## src/rtl/mibus_arbiter.sv

```systemverilog
// Round-robin MIBus arbiter with burst locking: N_REQ masters share one slave.
// Optional per-requester accepted-beat counters when MIBUS_ARB_STATS_EN is defined.
module mibus_arbiter #(
  parameter int N_REQ     = 4,
  parameter int WIDTH     = 64,
  parameter int MAX_BURST = 8,
  parameter int STAT_W    = 16
) (
  input  logic                     clk,
  input  logic                     rst,
  input  logic [N_REQ*WIDTH-1:0]   m_data,
  input  logic [N_REQ-1:0]         m_valid,
  input  logic [N_REQ*4-1:0]       m_adjust_term,
  output logic [N_REQ-1:0]         m_ctrl_flag,
  output logic [WIDTH-1:0]         s_data,
  output logic                     s_valid,
  output logic [3:0]               s_adjust_term,
  input  logic                     s_ctrl_flag,
  output logic [N_REQ-1:0]         grant_oh,
`ifdef MIBUS_ARB_STATS_EN
  output logic [N_REQ*STAT_W-1:0]  stat_beats,
`endif
  output logic                     busy
);

  localparam int IDX_W  = $clog2(N_REQ);
  localparam int BCNT_W = $clog2(MAX_BURST + 1);
  localparam logic [BCNT_W-1:0] LAST_BEAT = BCNT_W'(MAX_BURST - 1);
  localparam logic [IDX_W-1:0]  LAST_IDX  = IDX_W'(N_REQ - 1);

  typedef enum logic {IDLE, GRANT} state_e;

  state_e              state_q, state_d;
  logic [N_REQ-1:0]    grant_oh_q, grant_oh_d;
  logic [IDX_W-1:0]    g_idx_q, g_idx_d;
  logic [IDX_W-1:0]    rr_ptr_q, rr_ptr_d;
  logic [BCNT_W-1:0]   beat_cnt_q, beat_cnt_d;

  logic                pick_found;
  logic [IDX_W-1:0]    pick_idx;
  logic                xfer;

  assign busy          = (state_q == GRANT);
  assign grant_oh      = grant_oh_q;
  assign s_valid       = busy & m_valid[g_idx_q];
  assign s_data        = busy ? m_data[g_idx_q*WIDTH +: WIDTH] : '0;
  assign s_adjust_term = busy ? m_adjust_term[g_idx_q*4 +: 4] : 4'b0;
  assign m_ctrl_flag   = grant_oh_q & {N_REQ{s_ctrl_flag}};
  assign xfer          = s_valid & s_ctrl_flag;

  // Scan offsets from farthest to nearest so the requester closest to rr_ptr wins.
  always_comb begin
    // NOTE: every combinational output gets a default first so no path can infer a latch.
    pick_found = |m_valid;
    pick_idx   = '0;
    for (int k = N_REQ - 1; k >= 0; k--) begin
      logic [IDX_W:0] cand;
      cand = {1'b0, rr_ptr_q} + (IDX_W + 1)'(k);
      if (cand >= (IDX_W + 1)'(N_REQ)) cand = cand - (IDX_W + 1)'(N_REQ);
      if (m_valid[cand[IDX_W-1:0]]) pick_idx = cand[IDX_W-1:0];
    end
  end

  always_comb begin
    state_d    = state_q;
    grant_oh_d = grant_oh_q;
    g_idx_d    = g_idx_q;
    rr_ptr_d   = rr_ptr_q;
    beat_cnt_d = beat_cnt_q;
    unique case (state_q)
      IDLE: begin
        if (pick_found) begin
          state_d    = GRANT;
          g_idx_d    = pick_idx;
          grant_oh_d = N_REQ'(1) << pick_idx;
          beat_cnt_d = '0;
        end
      end
      GRANT: begin
        if (!m_valid[g_idx_q] || (xfer && beat_cnt_q == LAST_BEAT)) begin
          state_d    = IDLE;
          grant_oh_d = '0;
          beat_cnt_d = '0;
          rr_ptr_d   = (g_idx_q == LAST_IDX) ? '0 : g_idx_q + 1'b1;
        end else if (xfer) begin
          beat_cnt_d = beat_cnt_q + 1'b1;
        end
      end
      default: state_d = IDLE;
    endcase
  end

  always_ff @(posedge clk) begin
    // NOTE: sequential state uses non-blocking assignments so every flop samples pre-edge values.
    if (rst) begin
      state_q    <= IDLE;
      grant_oh_q <= '0;
      g_idx_q    <= '0;
      rr_ptr_q   <= '0;
      beat_cnt_q <= '0;
    end else begin
      state_q    <= state_d;
      grant_oh_q <= grant_oh_d;
      g_idx_q    <= g_idx_d;
      rr_ptr_q   <= rr_ptr_d;
      beat_cnt_q <= beat_cnt_d;
    end
  end

`ifdef MIBUS_ARB_STATS_EN
  logic [STAT_W-1:0] stat_q [N_REQ];
  logic [STAT_W-1:0] stat_d [N_REQ];

  always_comb begin
    for (int i = 0; i < N_REQ; i++) begin
      stat_d[i] = stat_q[i];
      if (xfer && g_idx_q == IDX_W'(i) && stat_q[i] != '1) stat_d[i] = stat_q[i] + 1'b1;
    end
  end

  // NOTE: the counter array is a handful of flops, not a RAM, so it is safe to clear on reset.
  always_ff @(posedge clk) begin
    for (int i = 0; i < N_REQ; i++) begin
      if (rst) stat_q[i] <= '0;
      else     stat_q[i] <= stat_d[i];
    end
  end

  always_comb begin
    for (int i = 0; i < N_REQ; i++) stat_beats[i*STAT_W +: STAT_W] = stat_q[i];
  end
`endif

endmodule

```

## config.mk

```make
export PLATFORM = asap7
export DESIGN_NAME = mibus_arbiter
export DESIGN_NICKNAME = d
export VERILOG_FILES = /design/src/rtl/mibus_arbiter.sv
export SDC_FILE = /design/constraint.sdc
export NUM_CORES = 1
export LEC_CHECK = 0
export ABC_AREA = 1
export BUFFER_PORTS_ARGS = -buffer_cell BUFx2_ASAP7_75t_R
export CAP_MARGIN = 5
export CORE_AREA = 1 1 12.5 12.7
export CORNER = TC
export DETAILED_ROUTE_END_ITERATION = 7
export DIE_AREA = 0 0 13.5 13.7
export PLACE_DENSITY = 0.83
export SLEW_MARGIN = 20
export SYNTH_ARGS = -nofsm -noshare
export SYNTH_HDL_FRONTEND = slang
export SYNTH_SLANG_ARGS = --single-unit
export TNS_END_PERCENT = 30
```

## constraint.sdc

```tcl
# times in ps, capacitances in fF
create_clock -name clk -period 357 [get_ports clk]
set_input_delay 71.4 -clock clk [delete_from_list [all_inputs] [get_ports clk]]
set_output_delay 71.4 -clock clk [all_outputs]
set_load 1 [all_outputs]
```

==> flow_summary.yaml, run 1 <==
floorplan:
  die_w_um: 13.5
  fp-row-count: 43
  pin_count: 357
  initial_core_util_pct: 41.0
  die_h_um: 13.7
  core_area_um2: 133
  dieArea_um2: 185
timing:
  setup_viol: 29
  rsz0062_at_grt: "yes"
  fin_worst_skew_ps: 2.32
  slew_viol_final: 0
  min_period_over_period_pct: 104
  fmax_mhz: 2700
  tightest_slew_ps: 116
  finalHoldViolCount: 0
  timing.slew.headroom_pct: 63.7
  setup_tns_ps: -179
  setup_ws_ps: -13.0
  period_minus_slack_ps: 370
clock_network:
  clkTransAtPathRegs_ps: 19
  cts_buffer_depth: 2
  cts_buffers: 3
  cts_max_level: 1
  cts_tree: "built"
  cts.sinks: 13
  clockRootBuffer: "BUFx4"
  clock_latency_ps: 50
job:
  maxCapViolations: 0
drt:
  detail_route.wl_per_cell_um: 2.22
  drtIter0Drc: 94
  num_vias: 6596
  first_pass_iters: 3
  drcViolationCount: 0
  routed_wl_um: 2070
  drtAntennaViolNets: 0
  via_per_inst: 7.05
synth:
  ys_warn_count: 1
  synthCells: 532
  synth_fp_nets: 811
  yosysSeqAreaShare_pct: 6.96
  synth_cell_types: 24
  synth_seq_cells: 13
  syn_area_um2: 54.4
  synth_area_per_cell_um2: 0.102
min_path:
  hold_class: "input port to flop"
critical_path:
  worstPathArrival_ps: 299
  crit_buf_inv: 2
  worst_setup_path_start_kind: "flop"
  critPathKind: "flop to output pin"
  crit_path_frequent_cell: "OA21x2"
  path_delay_family: "flip-flops"
  cp_slowest_cell: "DFFHQNx3"
  cp-end-kind: "output pin"
  critical_path.max_stage_delay_ps: 87
  cp_data_required_time_ps: 286
  path_cells: "BUFx12f, OA21x2, OA21x2, OA21x2, BUFx2"
  crit_fanout: 50
global_route:
  grt_pass1_vias: 5868
  grt_max_degree: 76
  grt_pass1_wl_um: 3040
  track_usage_pct: 12.6
  overflow: 0
final_layout:
  n_fill_cell: 751
  nNetsFinal: 1130
  final_common_cell: "BUFx2"
  final_cell_mix: "BUFx2, OA21x2, NAND2x1"
  antenna_cells: 0
  area_growth_pct: 49.5
  drive_above_1_share_pct: 87.1
pwr:
  ir_worst_vdd_v: 0.00214
  p_total_w: 0.000589
  power_density_mw_per_mm2: 7240
  p_leak_nw: 84.0
place:
  gp_congestion: 0.613
  io_buffers: 356
  place_ws_ps: 49.4
  hpwlAfterDp_um: 1660
status:
  outcome: "finished with violations"
  violations: "negative setup slack"
## synthesized netlist by cell type
| cell | n | area share, % |
|---|---|---|
| BUFx6f | 2 | 0.54 |
| AND4x1 | 1 | 0.19 |
| OAI21x1 | 8 | 1.7 |
| INVx1 | 20 | 1.6 |
| NOR2x1 | 17 | 2.7 |
| BUFx3 | 2 | 0.32 |
| NAND2x1 | 22 | 3.5 |
| BUFx2 | 51 | 6.8 |
| INVx2 | 5 | 0.54 |
| OR3x1 | 2 | 0.32 |
| INVx4 | 1 | 0.16 |
| AO21x1 | 4 | 0.64 |
| NOR3x1 | 2 | 0.59 |
| AND2x2 | 3 | 0.48 |
| AOI21x1 | 18 | 3.9 |
| XOR2x2 | 1 | 0.29 |
| XOR2x1 | 1 | 0.32 |
| BUFx12f | 1 | 0.48 |
| NAND2x2 | 5 | 1.3 |
| AND3x1 | 3 | 0.48 |
| OA21x2 | 345 | 65 |
| NAND3x1 | 2 | 0.59 |
| NOR2x2 | 3 | 0.80 |
| DFFHQNx1 | 13 | 7.0 |
## cell type report
cell class	instances	area (um^2)	area share (%)
flip-flops and latches	13	3.83	4.71
multi-input cells	437	45.0	55.2
inverters	26	1.31	1.61
repair inverters	1	0.0875	0.107
clock buffers	4	0.379	0.466
well taps	86	2.51	3.08
repair buffers	369	28.3	34.8
## report_power, final
part,internal [W],switching (W)
registers,0.0000510,0.00000845
clock network,0.0000179,0.0000152
logic,0.000293,0.000204
## cell families (layout without fill, tap and decap cells)
| family | count (synthesis) | after routing | synth area share, % |
|---|---|---|---|
| buffers and inverters | 82 | 400 | 10.5 |
| XOR/XNOR | 2 | 2 | 0.616 |
| flip-flops | 13 | 13 | 6.96 |
| AO/OA/AOI/OAI | 375 | 375 | 70.9 |
| AND/OR/NAND/NOR | 60 | 60 | 11.1 |
## final timing paths
| kind | start | endpoint | slack [ps] | cells past startpoint |
|---|---|---|---|---|
| setup / recovery | g_idx_q[0] | s_data[3] | -13 | 5 |
| hold / removal | rst | grant_oh[2] | 46 | 2 |
| setup reg to reg | rr_ptr_q[0] | grant_oh[1] | 50 | 10 |
| hold reg to reg | beat_cnt_q[2] | beat_cnt_q[2] | 54 | 1 |
## routing by layer
metal  part of all wire [%]  wire [um]  vias up  global-route usage (%)
M1                        -          -     2534                       -
M2                       32        661     3221                    26.7
M3                       41        853      631                    21.9
M4                       17        353      210                    6.69
M5                      9.9        206        0                    7.43
M6                        0          0        0                       0
M7                        0          0        -                       0
## repair_timing
item | in CTS | in global routing
hold buffers | 0 | 0
endpoints found under the setup margin | 18 | 54
resized for setup | 2 | 15
gates cloned | 0 | 2
pin swaps | 0 | 3
setup buffers | 0 | 1
## stage by stage
stage,util (%),area [um^2],hold slack (ps),cells
finish,61.3,81.4,45.8,936
detailed placement,60.2,80.0,53.3,929
CTS,60.5,80.4,45.4,933
global route,61.3,81.4,45.7,936
global placement,60.2,80.0,53.1,929
floorplan,-,54.4,51.6,532
## worst register-to-register path: stages, from the launching register on
cell	delay (ps)
DFFHQNx1	91
INVx2	36
NAND2x1	27
AOI21x1	26
NOR2x2	22
INVx2	10
AOI21x1	18
NAND2x1	14
AOI21x1	22
NAND2x1	16
AOI21x1	14
## state kept, by name, summed over array words and instances, names as in the netlist
name	flops
g_idx_q	2
busy	1
rr_ptr_q	2
beat_cnt_q	4
grant_oh	4
(Power assumes the default switching activity.)
==> inputs of run 2 (changes only) <==
CORE_AREA = 1 1 13.1 13.3   (was 1 1 12.5 12.7)
DIE_AREA = 0 0 14.1 14.3   (was 0 0 13.5 13.7)
PLACE_DENSITY = 0.79   (was 0.83)
clock period = 336 ps   (was 357 ps; I/O delays follow)
==> flow_summary.yaml, run 2 (same netlist as run 1, synthesis figures left out) <==
status:
  outcome: "finished with violations"
  violations: "negative setup slack"
place:
  placed_cells: 934
  io_buffers: 356
  gp_congestion: 0.636
  placed_area_um2: 80.7
  hpwlAfterDp_um: 1640
clock_network:
  clock_latency_ps: 49
  clkTransAtPathRegs_ps: 19
  cts_buffer_depth: 2
  cts_tree: "built"
  cts_max_level: 1
  clockRootBuffer: "BUFx4"
  cts.sinks: 13
  cts_buffers: 3
critical_path:
  critPathKind: "flop to output pin"
  crit_fanout: 13
  cp_data_required_time_ps: 269
  rr_startpoint: "rr_ptr_q[1]"
  path_cells: "BUFx12f, BUFx10, OA21x2, OA21x2, OA21x2, BUFx2"
  worst_setup_path_start_kind: "flop"
  worstPathArrival_ps: 275
  cp_slowest_cell: "DFFHQNx3"
  critical_path.max_stage_delay_ps: 76
  reg2reg_slack_ps: 39
  crit_path_frequent_cell: "OA21x2"
  reg2reg_depth: 9
  cp-end-kind: "output pin"
  reg2reg_to: "grant_oh[3]"
floorplan:
  fp-row-count: 45
  die_w_um: 14.1
  die_h_um: 14.3
  core_area_um2: 146
  dieArea_um2: 202
  initial_core_util_pct: 37.2
  pin_count: 357
final_layout:
  antenna_cells: 0
  final_cell_area_um2: 85.4
  nNetsFinal: 1146
  drive_above_1_share_pct: 87.3
  final_cell_mix: "BUFx2, OA21x2, NAND2x1"
  final_common_cell: "BUFx2"
  stdcell_count: 956
  area_growth_pct: 56.9
drt:
  drcViolationCount: 0
  routed_wl_um: 2160
  drtIter0Drc: 126
  detail_route.wl_per_cell_um: 2.26
  num_vias: 6643
  via_per_inst: 6.95
  drtAntennaViolNets: 0
  first_pass_iters: 4
timing:
  fmax_mhz: 2920
  finalHoldViolCount: 0
  fin_worst_skew_ps: 2.02
  slew_viol_final: 0
  setup_ws_ps: -6.66
  tightest_slew_ps: 102
  setup_viol: 66
  period_minus_slack_ps: 343
  min_period_over_period_pct: 102
  rsz0062_at_grt: "yes"
  timing.slew.headroom_pct: 68.1
global_route:
  track_usage_pct: 11.7
  grt_pass1_vias: 6006
  grt_max_degree: 71
  grt_pass1_wl_um: 3060
  overflow: 0
pwr:
  p_leak_nw: 93.2
  ir_worst_vdd_v: 0.00236
  p_total_w: 0.000678
  power_density_mw_per_mm2: 7940
job:
  maxCapViolations: 0
min_path:
  min_path_cells: 2
  hp-start: "rst"
  hold_path_end: "grant_oh[0]"
  hold_class: "input port to flop"
run 2: changes by cell type in the layout (fill, tap and decap cells not counted), moves of 2 or more:
| cell | previous run | this run |
|---|---|---|
| BUFx3 | 3 | 15 |
| BUFx12f | 3 | 6 |
| BUFx16f | 1 | 6 |
| BUFx2 | 357 | 348 |
| BUFx6f | 3 | 5 |
run 2: worst max path at each step:
stage / to / startpoint / cells after the start / slack, ps
6_report: s_data[46] / g_idx_q[0] / 6 / -7
5_1_grt: s_data[3] / g_idx_q[0] / 6 / -14
4_1_cts: s_data[3] / g_idx_q[0] / 6 / -6
3_5_place_dp: grant_oh[0] / g_idx_q[0] / 8 / 35
3_3_place_gp: s_valid / g_idx_q[0] / 6 / 37
2_1_floorplan: s_adjust_term[0] / g_idx_q[0] / 6 / 52
run 2: worst max-delay path, delay by kind of cell (launching register included):
family	cells	cell delay [ps]
compound gates	3	65
flops	1	76
buf+inv	3	79
run 2: layer usage:
layer / GRT usage, % / routed length, um / vias to the layer above
M7: 0 / 0 / -
M5: 7.20 / 226 / 0
M3: 20.6 / 878 / 593
M2: 24.6 / 704 / 3277
M6: 0 / 0 / 0
M1: - / - / 2565
M4: 5.57 / 351 / 208
run 2: final cells by class:
class	count	area (um^2)
repair inverters	1	0.0583
flip-flops and latches	13	3.83
multi-input cells	437	45.0
fillers	846	60.9
repair buffers	385	32.0
inverters	26	1.37
well taps	90	2.62
clock buffers	4	0.510
run 2: timing repair:
action                                  CTS  global route
endpoints found under the hold margin     0             0
setup buffers                             5             3
endpoints found under the setup margin   69            69
pin swaps                                 2            19
cloned                                    3             8
resized for setup                         8            31
hold buffers                              0             0
run 2: per-stage QoR:
step	utilization (%)	hold WS [ps]	setup WS, ps	setup TNS, ps
after global routing	58.4	42.1	-14.2	-744
after detailed placement	55.2	54.4	35.3	0
after CTS	56.6	42.0	-5.83	-182
after floorplan	-	51.6	52.2	0
after global placement	55.2	53.3	36.7	0
final	58.4	41.2	-6.66	-233
run 2: report_power, final:
part | total, W | switching [W] | internal, W | leakage, nW
combinational | 0.000572 | 0.000227 | 0.000345 | 89.5
clock | 0.0000453 | 0.0000168 | 0.0000285 | 0.665
sequential | 0.0000609 | 0.00000668 | 0.0000542 | 3.05
total | 0.000678 | 0.000250 | 0.000428 | 93.2
